--- config.mk ---
export PLATFORM = asap7
export DESIGN_NAME = fp32_recip_pack
export DESIGN_NICKNAME = d
export VERILOG_FILES = /design/src/rtl/fp32_recip_pack.sv
export SDC_FILE = /design/constraint.sdc
export NUM_CORES = 1
export LEC_CHECK = 0
export BUFFER_PORTS_ARGS = -buffer_cell BUFx4_ASAP7_75t_R
export CAP_MARGIN = 15
export CORE_ASPECT_RATIO = 1.5
export CORE_MARGIN = 3
export CORE_UTILIZATION = 54
export CORNER = TC
export DETAILED_ROUTE_END_ITERATION = 10
export PLACE_DENSITY = 0.82
export SKIP_CTS_REPAIR_TIMING = 1
export SLEW_MARGIN = 20
export SYNTH_ARGS = -nofsm -noshare
export SYNTH_HDL_FRONTEND = slang
export SYNTH_SLANG_ARGS = --single-unit
--- constraint.sdc ---
# times in ps, capacitances in fF
create_clock -name clk -period 420 [get_ports clk]
set_input_delay 84 -clock clk [delete_from_list [all_inputs] [get_ports clk]]
set_output_delay 84 -clock clk [all_outputs]
set_load 1 [all_outputs]
--- src/rtl/fp32_recip_pack.sv ---
// fp32_recip_pack: pack an IEEE-754 single reciprocal 1/x from the operand and
// the normalized reciprocal mantissa supplied by the Newton core.
// Two-stage elastic pipeline: S1 classifies the operand, S2 packs the result and flags.
module fp32_recip_pack #(
  parameter int FLT_WIDTH = 23,
  parameter int EXP_WIDTH = 8,
  parameter int CNT_WIDTH = 16
) (
  input  logic                 clk,
  input  logic                 rst_n,
  input  logic                 i_valid,
  output logic                 o_ready,
  input  logic [31:0]          i_x,
  input  logic [FLT_WIDTH-1:0] i_recip_man,
  output logic                 o_valid,
  input  logic                 i_ready,
  output logic [31:0]          o_result,
  output logic [3:0]           o_flags,
  output logic [CNT_WIDTH-1:0] o_dbz_cnt
);

  // Operand class, decided once at S1 capture.
  typedef enum logic [1:0] {CL_NORM, CL_DBZ, CL_INF, CL_NAN} cls_t;

  localparam logic [EXP_WIDTH-1:0] EXP_MAX = '1;
  localparam int                   XW      = EXP_WIDTH + 2;
  // 2*bias = 254; result exponent for an exact power of two is 254-e.
  localparam logic [XW-1:0]        EXP_TOP = {2'b00, EXP_MAX - EXP_WIDTH'(1)};

  // vld_pipe[1] = S1 occupied, vld_pipe[2] = S2 occupied
  logic [2:1]           vld_pipe;
  logic                 s1_adv, s2_adv, accept;

  logic                 in_sign;
  logic [EXP_WIDTH-1:0] in_exp;
  logic                 in_fz;
  cls_t                 in_cls;

  logic                 s1_sign;
  logic [EXP_WIDTH-1:0] s1_exp;
  logic                 s1_fz;
  logic [FLT_WIDTH-1:0] s1_rman;
  cls_t                 s1_cls;

  logic [XW-1:0]        exp_calc;
  logic                 uflow;
  logic [31:0]          nxt_res;
  logic [3:0]           nxt_flags;

  assign in_sign = i_x[31];
  assign in_exp  = i_x[FLT_WIDTH +: EXP_WIDTH];
  assign in_fz   = (i_x[FLT_WIDTH-1:0] == '0);

  // S2 drains when empty or being consumed; S1 moves when S2 can take it.
  assign s2_adv  = !vld_pipe[2] || i_ready;
  assign s1_adv  = !vld_pipe[1] || s2_adv;
  assign o_ready = s1_adv;
  assign accept  = i_valid && o_ready;
  assign o_valid = vld_pipe[2];

  // Classify the incoming operand; denormals (e==0) count as zero.
  always_comb begin
    in_cls = CL_NORM;
    if (in_exp == '0)          in_cls = CL_DBZ;
    else if (in_exp == EXP_MAX) in_cls = in_fz ? CL_INF : CL_NAN;
  end

  // Valid bits for both stages; reset discards anything in flight.
  always_ff @(posedge clk) begin
    if (!rst_n) begin
      vld_pipe <= '0;
    end else begin
      if (s1_adv) vld_pipe[1] <= i_valid;
      if (s2_adv) vld_pipe[2] <= vld_pipe[1];
    end
  end

  // S1 operand capture.
  always_ff @(posedge clk) begin
    if (!rst_n) begin
      s1_sign <= 1'b0;
      s1_exp  <= '0;
      s1_fz   <= 1'b0;
      s1_rman <= '0;
      s1_cls  <= CL_NORM;
    end else if (accept) begin
      s1_sign <= in_sign;
      s1_exp  <= in_exp;
      s1_fz   <= in_fz;
      s1_rman <= i_recip_man;
      s1_cls  <= in_cls;
    end
  end

  // A non-power-of-two mantissa gives 2/(1.f) in [1,2) scaled by 1/2, so one
  // less exponent. Exponent math is 10-bit; a zero or negative result underflows.
  assign exp_calc = EXP_TOP - {2'b00, s1_exp} - {{(XW-1){1'b0}}, !s1_fz};
  assign uflow    = exp_calc[XW-1] || (exp_calc == '0);

  // Pack result and flags {nan, div_by_zero, underflow, exact}.
  always_comb begin
    nxt_res   = '0;
    nxt_flags = '0;
    case (s1_cls)
      CL_NAN: begin
        nxt_res   = 32'h7FC0_0000;
        nxt_flags = 4'b1000;
      end
      CL_DBZ: begin
        nxt_res   = {s1_sign, EXP_MAX, {FLT_WIDTH{1'b0}}};
        nxt_flags = 4'b0100;
      end
      CL_INF: begin
        nxt_res   = {s1_sign, 31'b0};
      end
      default: begin
        if (uflow) begin
          nxt_res   = {s1_sign, 31'b0};
          nxt_flags = 4'b0010;
        end else begin
          nxt_res   = {s1_sign, exp_calc[EXP_WIDTH-1:0],
                       s1_fz ? {FLT_WIDTH{1'b0}} : s1_rman};
          nxt_flags = {3'b000, s1_fz};
        end
      end
    endcase
  end

  // S2 result register, held while the consumer stalls.
  always_ff @(posedge clk) begin
    if (!rst_n) begin
      o_result <= '0;
      o_flags  <= '0;
    end else if (s2_adv && vld_pipe[1]) begin
      o_result <= nxt_res;
      o_flags  <= nxt_flags;
    end
  end

  // Saturating count of accepted divide-by-zero operands.
  always_ff @(posedge clk) begin
    if (!rst_n) begin
      o_dbz_cnt <= '0;
    end else if (accept && in_cls == CL_DBZ && o_dbz_cnt != '1) begin
      o_dbz_cnt <= o_dbz_cnt + 1'b1;
    end
  end

endmodule

==> summary.md, run 1 <==
| Metric | Value |
|---|---|
| Status | finished, final reports clean |
| TritonCTS Buffers | 9 |
| Crit end category | flop |
| Max Fanout on Critical Path | 23 |
| Flop pwr share | 54.3% |
| R2R depth | 10 |
| Worst r2r src | s1_exp[4] |
| Netlist area before placement | ~56 sq um |
| Combinational fraction of design power | between 10% and 20% |
| Post-Synthesis Cells | 408 |
| Core ar. | 100 sq um |
| IO Pins | roughly 110 |
| Vias in the first global route | 3834 |
| Ys async rst share | 0% |
| Final Cycle Share | 87.1% |
| Critical Path AT | between 400 and 500 ps |
| Die Width | roughly 14 um |
| Min-Delay Endpoint | o_result[18] |
| Area Growth Syn to Fin | 26.2% |
| Mean area per synthesized cell | ~0.14 sq um |
| ANT cells | 0 |
| IO Port Bufs | 112 |
| Total GRT Usage | 5.77% |
| Syn Nets | 468 |
| Num Clock Sinks | 89 |
| Num rows | 45 |
| Initial DRC Count | 85 |
| Total grt overflow | 0 |
| Worst Tran Pin Value | around 120 ps |
| Critical path type | flop to flop |
| Routed WL | roughly 1.3 mm |
| Max IR drop VDD | ~2000 uV |
| Area contributors post-synth | DFFHQNx1 46%, OA211x2 9.2%, NAND2x1 6.1% |
| Worst slew margin | 63.0% |
| Die span in y | 18.5 um |
| Switching Share | 24.1% |
| Root Buffer | BUFx4 |
| Net Sw Power | 0.121 mW |
| WHS | 51.3 ps |
| Worst-path clk slew | 27 ps |
| Dpl hpwl | 1.03 mm |
| RSZ-0062 raised after global routing | no |
| Pleak | 67.2 nW |
| Via count | ~3900 |
| Die area | 264 sq um |
| Leading area contributor after synthesis | DFFHQNx1 |
| Via/cell ratio | 6.35 |
| Synth top area share | a little under half |
| Clock share of power | 32.6% |
| Final number of setup-violating endpoints | 0 |
| Total Power | 0.501 mW |
| Most used DFF post-synth | DFFHQNx1 |
| Pins over their slew limit | 0 |
| Hold Startpoint | s1_rman[18] |
| WHS Path Cells | 1 |
| Drt first pass iters | 6 |
| Clock latency on the worst-skew pair | 65 ps |
| Netlist cell types | 34 |
| Final hold vios | 0 |
| Sequential-to-total area share from yosys stat | between 40% and 50% |
| R2R Setup Slk | 54 ps |
| Largest net degree at the start of global routing | 67 |
| P per Cell Area | 7110 nW/um^2 |
| Post-route DRC | 0 |
| Starting density of the core | 55.7% |
| Final RePlAce weighted congestion | 0.521 |
| Setup TNS | 0 ps |
| YS warnings | 1 |
| CTS max path bufs | 2 |
| Antenna viol nets, final | 0 |
| Max Cap Violations | 0 |
| CP Launch Type | flop |
| Fmax | around 2700 MHz |
| Routed length per instance | 2.08 um |
| Crit path time final | between 300 and 400 ps |
| Layout cell share with drive strength beyond 1 | a little over two fifths |
| Hold Path Class | flop to flop |
| FF-to-FF End | o_result[4] |
| H-Tree Depth | 3 |
| Cell internal pwr | ~0.38 mW |
| CTS tree | done |
| Nets@finish | 573 |
| Clk_skew | 4.34 ps |
| Global-route wire length before repair | 1.97 mm |
| Required time worst endpoint | 478 ps |
| FF+latch count, synth | 89 |
==> cells in the final DEF, fill, tap and decap left out, types with 5 or more instances in the layout <==
cell type  instances
AO21x1            15
BUFx4            121
INVx1             65
OR5x1              5
NOR2x1            10
NAND2x1           39
OR4x1             10
DFFHQNx1          89
AND2x2             6
AND3x1            12
XNOR2x2            6
OAI22x1           23
OA211x2           44
OR3x1             11
OAI21x1            6
OA21x2            14
OR2x2              7
==> state kept, by name, summed over array words and instances (netlist names) <==
name	count
o_flags	4
vld_pipe	2
s1_rman	23
s1_sign	1
s1_fz	1
o_result	32
s1_exp	8
o_dbz_cnt	16
s1_cls	2
==> worst max-delay path, cell delays in order (launching register included) <==
cell	delay, ps
DFFHQNx1	72
OR4x1	55
OR3x1	36
OR2x2	24
INVx1	14
FAx1	25
AND2x2	36
AND4x1	25
NAND2x1	13
BUFx6f	33
OAI22x1	18
==> Yosys cell counts, types with 6 or more instances <==
library cell	number
OAI21x1	6
NAND2x1	39
AND2x2	6
NOR2x1	10
OR3x1	11
OA21x2	14
AND3x1	12
OR2x2	7
BUFx2	20
DFFHQNx1	89
XNOR2x2	6
AO21x1	15
OAI22x1	23
INVx1	65
OA211x2	44
OR4x1	10
==> per-layer routing <==
layer  vias up  wire (um)  global-route usage, %
M6           0          0                      0
M2        2012        400                   9.65
M5           0         97                   3.04
M3         192        567                   10.8
M4          57        202                   5.11
M7           -          0                      0
M1        1597          -                      -
==> per-stage QoR <==
step | util, % | area [sq um] | cells | setup slack [ps]
finish | 70.3 | 70.5 | 608 | 54.0
global route | 70.3 | 70.5 | 608 | 43.2
CTS | 70.3 | 70.5 | 608 | 56.7
detailed placement | 68.3 | 68.6 | 592 | 62.3
global placement | 68.3 | 68.6 | 592 | 65.7
floorplan | - | 55.9 | 408 | 60.9
==> cell type report <==
type / instances / area [sq um]
fill: 508 / 29.8
inverter: 66 / 2.90
tap: 90 / 2.62
sequential: 89 / 26.0
timing repair buffer: 116 / 11.8
clock buffer: 14 / 1.76
clock inverter: 2 / 0.175
multi-input combinational: 231 / 25.3
==> power groups by stage <==
stage	logic, mW	clock network [mW]	registers, mW
finish	0.0655	0.164	0.272
global route	0.0688	0.173	0.273
CTS	0.0661	0.164	0.272
detailed placement	0.0659	0	0.283
global placement	0.0653	0	0.282
floorplan	0.0407	0	0.282
==> cells by family after synthesis <==
| family | count (synthesis) | share of synthesized area (%) |
|---|---|---|
| DFF | 89 | 46.4 |
| AOI/OAI and AO/OA | 107 | 22.8 |
| buffers and inverters | 88 | 8.32 |
| adders and majority gates | 1 | 0.365 |
| and+or+nand+nor | 114 | 19.5 |
| xor gates and xnor gates | 9 | 2.64 |
==> worst max path at each step <==
stage	slack, ps	from	end
5_1_grt	43	s1_exp[4]	o_result[7]
6_report	54	s1_exp[4]	o_result[4]
3_3_place_gp	66	i_x[29]	o_dbz_cnt[6]
4_1_cts	57	s1_exp[4]	o_result[4]
3_5_place_dp	62	i_x[29]	o_dbz_cnt[6]
2_1_floorplan	61	s1_exp[4]	o_result[22]
Power figures use the tool's default switching activity.
==> run 2: changes to the inputs <==
- CORE_ASPECT_RATIO: 1.5 -> not set
==> run 2 against run 1 <==
- fmax increased by 0.51%
- flip-flop and latch count stayed put
- global-route usage increased by 0.095 points
- sequential power about the same
- clock skew rose by 2.0 ps
- count of clock-buffer cells in the layout increased by 1
- critical path depth unchanged
- first-iteration DRC count is 89% higher
==> summary.md, run 2 (synthesis results as in run 1) <==
| Metric | Value |
|---|---|
| Status | finished, final reports clean |
| Max IR drop VDD | 3310 uV (+68%) |
| Pre-CTS setup slack | 64.1 ps (+1.80 ps) |
| Via count | 4029 (+4.4%) |
| Largest registers | o_result x32, s1_rman x23, o_dbz_cnt x16 |
| Starting density of the core | 56.9% (+1.3 points) |
| Crit path time final | 364 ps (-1.86 ps) |
| Worst slew margin | 49.7% (-13 points) |
| Initial DRC Count | 161 (+89%) |
| Drt first pass iters | 4 (-2) |
| Worst Tran Pin Value | 161 ps (+42.5 ps) |
| Worst-path clk slew | 43 ps (+16 ps) |
| Pleak | 67.7 nW (+0.73%) |
| Commonest non-fill, non-tap cell in the layout | BUFx4 |
| CTS tree | done |
| Hold Path Class | input pin to flop |
| Setup TNS | 0 ps (unchanged) |
| Routed length per instance | 2.20 um (+5.7%) |
| CTS max path bufs | 2 (unchanged) |
| M2 wire length | 396 um (-1.0%) |
| Largest Register | o_result |
| H-Tree Depth | 3 (unchanged) |
| Clock latency on the worst-skew pair | 67 ps (+3 ps) |
| Min-Delay Endpoint | s1_rman[21] |
| Root Buffer | BUFx2 |
| Dpl hpwl | 1.04 mm (+0.84%) |
| IO Pins | 113 (unchanged) |
| Largest net degree at the start of global routing | 65 (-3.0%) |
| Clk_skew | 6.31 ps (+1.97 ps) |
| Die span in y | 16.2 um (-12%) |
| Fmax | 2750 MHz (+0.51%) |
| IO Port Bufs | 112 (unchanged) |
| Final Cycle Share | 86.7% (-0.44 points) |
| Crit end category | flop |
| Antenna viol nets, final | 0 (unchanged) |
| Max Fanout on Critical Path | 23 (unchanged) |
| Required time worst endpoint | 485 ps (+7 ps) |
| Vias in the first global route | 3877 (+1.1%) |
| Worst r2r src | s1_exp[4] |
| Core ar. | 98.2 sq um (-2.2%) |
| ANT cells | 0 (unchanged) |
| R2R Setup Slk | 56 ps (+2 ps) |
| Post-route DRC | 0 (unchanged) |
| Num Clock Sinks | 89 (unchanged) |
| Die area | 262 sq um (-0.95%) |
| Layout cell share with drive strength beyond 1 | 43.2% (unchanged) |
| Num rows | 36 (-20%) |
| Max FFs per register | 32 (unchanged) |
| FF-to-FF End | o_result[14] |
| Final RePlAce weighted congestion | 0.534 (+2.5%) |
| P per Cell Area | 7260 nW/um^2 (+2.1%) |
| Routed WL | 1.30 mm (+2.5%) |
| Die Width | 16.2 um (+13%) |
| Area Growth Syn to Fin | 25.8% |
| Pins over their slew limit | 0 (unchanged) |
| R2R depth | 10 (unchanged) |
| Final number of setup-violating endpoints | 0 (unchanged) |
| Total GRT Usage | 5.86% (+0.095 points) |
| Nets@finish | 573 (unchanged) |
| Max Cap Violations | 0 (unchanged) |
| Hold Startpoint | i_recip_man[21] |
| RSZ-0062 raised after global routing | no |
| CP Launch Type | flop |
| Global-route wire length before repair | 1.98 mm (+0.46%) |
| WHS Path Cells | 2 (+1) |
| TritonCTS Buffers | 9 (unchanged) |
| Critical Path AT | 429 ps (+5 ps) |
| Routed M3 length | 580 um (+2.3%) |
| PnR worst setup slack | 55.9 ps (+1.86 ps) |
| M4 WL | 143 um (-29%) |
| Final hold vios | 0 (unchanged) |
| Critical path type | flop to flop |
| Commonest cells after routing, fill and taps aside | 112 x BUFx4, 89 x DFFHQNx1, 65 x INVx1 |
| Total grt overflow | 0 (unchanged) |
| Via/cell ratio | 6.83 (+7.6%) |
[run 2: worst max-delay path by stage]
stage / startpoint / depth (start not counted) / end
3_3_place_gp: i_x[26] / 7 / o_dbz_cnt[6]
6_report: s1_exp[4] / 10 / o_result[14]
5_1_grt: s1_exp[4] / 10 / o_result[2]
3_5_place_dp: i_x[26] / 7 / o_dbz_cnt[6]
4_1_cts: s1_exp[4] / 10 / o_result[9]
2_1_floorplan: s1_exp[4] / 10 / o_result[22]
[run 2: worst max-delay path: stages, from the launching register on]
cell      delay, ps
DFFHQNx1         76
OR4x1            54
OR3x1            35
OR2x2            24
INVx1            14
FAx1             23
AND2x2           36
AND4x1           24
NAND2x1          13
BUFx6f           31
OAI22x1          19
[run 2: area by class of cell]
class	instances	area (sq um)
Multi-Input combinational cell	231	25.3
Fill cell	519	27.9
Clock inverter	1	0.102
Timing Repair Buffer	116	12.0
Clock buffer	15	2.00
Inverter	66	2.90
Sequential cell	89	26.0
Tap cell	72	2.10
[run 2: report_power, final]
part	switching, mW	internal, mW	leakage [nW]
sequential	0.00972	0.262	19.9
clock	0.0837	0.0889	2.75
combinational	0.0274	0.0388	45.1
[run 2: metrics by stage]
step / instance area, sq um / util [%] / hold slack (ps) / cells / power [mW]
floorplan: 55.9 / - / 51.1 / 408 / 0.322
global placement: 68.2 / 69.5 / 52.4 / 574 / 0.348
detailed placement: 68.2 / 69.5 / 52.5 / 574 / 0.349
CTS: 70.3 / 71.6 / 45.3 / 590 / 0.513
global route: 70.3 / 71.6 / 40.6 / 590 / 0.524
finish: 70.3 / 71.6 / 48.1 / 590 / 0.510
[run 2: routing by layer]
layer	share of wire (%)	global-route usage, %	up-vias
M6	0	0	0
M1	-	-	1596
M7	0	0	-
M3	45	10.8	225
M4	11	3.48	98
M5	14	5.00	2
M2	30	9.84	2108
==> run 3: changes to the inputs <==
- CELL_PAD_IN_SITES_DETAIL_PLACEMENT: not set -> 1
- CELL_PAD_IN_SITES_GLOBAL_PLACEMENT: not set -> 1
- CORE_MARGIN: 3 -> 1
- CORE_UTILIZATION: 54 -> 42
- PLACE_DENSITY: 0.82 -> not set
- PLACE_DENSITY_LB_ADDON: not set -> 0.1
==> run 3 against run 2 <==
- first-iteration DRC count is 60% lower
- routed wire length is 12% lower
- count of clock-buffer cells in the layout is 5 lower
- worst hold slack better by 2.7 ps
==> summary.md, run 3 (synthesis results as in run 1) <==
| Metric | Value |
|---|---|
| Status | finished, final reports clean |
| Worst Tran Pin Value | 130 ps (-30.7 ps) |
| PnR worst setup slack | 54.0 ps (-1.82 ps) |
| Final number of setup-violating endpoints | 0 (unchanged) |
| CTS max path bufs | 2 (unchanged) |
| Num Clock Sinks | 89 (unchanged) |
| CTS tree | done |
| Antenna viol nets, final | 0 (unchanged) |
| IO Port Bufs | 112 (unchanged) |
| CP Launch Type | flop |
| Starting density of the core | 42.8% (-14 points) |
| Total GRT Usage | 8.09% (+2.2 points) |
| Core ar. | 130 sq um (+33%) |
| Hold Path Class | flop to flop |
| Drt first pass iters | 2 (-2) |
| Critical path type | flop to flop |
| Commonest non-fill, non-tap cell in the layout | BUFx4 |
| Die span in y | 13.5 um (-16%) |
| Crit path time final | 366 ps (+1.82 ps) |
| Nets@finish | 573 (unchanged) |
| IO Pins | 113 (unchanged) |
| P per Cell Area | 6830 nW/um^2 (-5.9%) |
| Crit end category | flop |
| Commonest cells after routing, fill and taps aside | 121 x BUFx4, 89 x DFFHQNx1, 65 x INVx1 |
| Num rows | 42 (+17%) |
| Routed WL | 1.14 mm (-12%) |
| ANT cells | 0 (unchanged) |
| Dpl hpwl | 869 um (-16%) |
| Worst-path clk slew | 28 ps (-16 ps) |
| Total grt overflow | 0 (unchanged) |
| Setup TNS | 0 ps (unchanged) |
| Routed M3 length | 557 um (-4.0%) |
| Initial DRC Count | 64 (-60%) |
| Largest net degree at the start of global routing | 67 (+3.1%) |
| Vias in the first global route | 4072 (+5.0%) |
| Largest registers | o_result x32, s1_rman x23, o_dbz_cnt x16 |
| Die area | 183 sq um (-30%) |
| Largest Register | o_result |
| Clk_skew | 3.67 ps (-2.64 ps) |
| Via count | 3905 (-3.1%) |
| GRT M2 Usage | 15.6% (+5.7 points) |
| Critical Path AT | 425 ps (-4 ps) |
| TritonCTS Buffers | 9 (unchanged) |
| Post-route DRC | 0 (unchanged) |
| Layout cell share with drive strength beyond 1 | 43.0% (-0.22 points) |
| Most Used Layer, Global Route | M3 |
| Final Cycle Share | 87.1% (+0.43 points) |
| Max Cap Violations | 0 (unchanged) |
| Pre-CTS setup slack | 63.7 ps (-0.382 ps) |
| Total Power | 0.477 mW (-6.5%) |
| Pins over their slew limit | 0 (unchanged) |
| M4 WL | 79 um (-45%) |
| GR Util M4 | 3.18% (-0.30 points) |
| Worst slew margin | 59.3% (+9.6 points) |
| Area Growth Syn to Fin | 25.1% |
| Max Fanout on Critical Path | 23 (unchanged) |
| Die Width | 13.5 um (-16%) |
| Max IR drop VDD | 2590 uV (-22%) |
| Crit path cell chain | OR4x1, OR3x1, OR2x2, INVx1, FAx1, AND2x2, AND4x1, NAND2x1, BUFx6f, OAI22x1 |
| Fmax | 2730 MHz (-0.50%) |
| Max stage delay on crit path | 73 ps (-3 ps) |
| Via/cell ratio | 6.51 (-4.7%) |
| RSZ-0062 raised after global routing | no |
| Global-route wire length before repair | 1.87 mm (-5.3%) |
| M3 Use GR | 16.2% (+5.3 points) |
| Final RePlAce weighted congestion | 0.538 (+0.69%) |
| Crit path max-delay family | simple AND/OR/NAND/NOR gates |
| Crit path max-delay cell type | DFFHQNx1 |
| M2 wire length | 416 um (+5.1%) |
| H-Tree Depth | 3 (unchanged) |
| Required time worst endpoint | 479 ps (-6 ps) |
| Routed length per instance | 1.91 um (-13%) |
| Max FFs per register | 32 (unchanged) |
| Buf/Inv on CP | 2 (unchanged) |
| Root Buffer | BUFx4 |
| Final hold vios | 0 (unchanged) |
| Clock latency on the worst-skew pair | 65 ps (-2 ps) |
| Pleak | 66.6 nW (-1.7%) |
[run 3: changes by cell type in the layout (fill, tap and decap cells not counted), sizes merged]
cell  before  now
BUF      131  126
INV       67   70
[run 3: final cells by class]
| class | count | area, sq um |
|---|---|---|
| fill | 912 | 60.5 |
| sequential | 89 | 26.0 |
| multi-input combinational | 231 | 25.3 |
| timing repair buffer | 116 | 11.8 |
| inverter | 66 | 2.90 |
| tap | 84 | 2.45 |
| clock buffer | 10 | 1.12 |
| clock inverter | 4 | 0.350 |
[run 3: routing by layer]
metal  vias up  share of wire (%)
M6           0                  0
M7           -                  0
M1        1594                  -
M5           0                7.9
M4          90                6.9
M3         195                 49
M2        2026                 36
[run 3: report_power, final]
part,leakage [nW],internal [mW],switching [mW]
Clock,1.79,0.0537,0.0860
Sequential,19.9,0.262,0.00971
Combinational,44.9,0.0383,0.0271
Total,66.6,0.354,0.123
[run 3: path summary, 6_finish.rpt]
path,start,to,slack (ps),cells past startpoint
worst max-delay path,s1_exp[4],o_result[20],54,10
worst min-delay path,s1_rman[10],o_result[10],51,1
worst max register to register,s1_exp[4],o_result[20],54,10
worst min register to register,s1_rman[10],o_result[10],51,1
[run 3: stage by stage]
| stage | instance area, sq um | std cells | hold WS [ps] | utilization (%) |
|---|---|---|---|---|
| after detailed placement | 68.4 | 586 | 52.8 | 52.5 |
| after global routing | 69.9 | 600 | 48.5 | 53.6 |
| after CTS | 69.9 | 600 | 51.1 | 53.6 |
| final | 69.9 | 600 | 50.7 | 53.6 |
| after floorplan | 55.9 | 408 | 51.1 | - |
| after global placement | 68.4 | 586 | 52.4 | 52.5 |
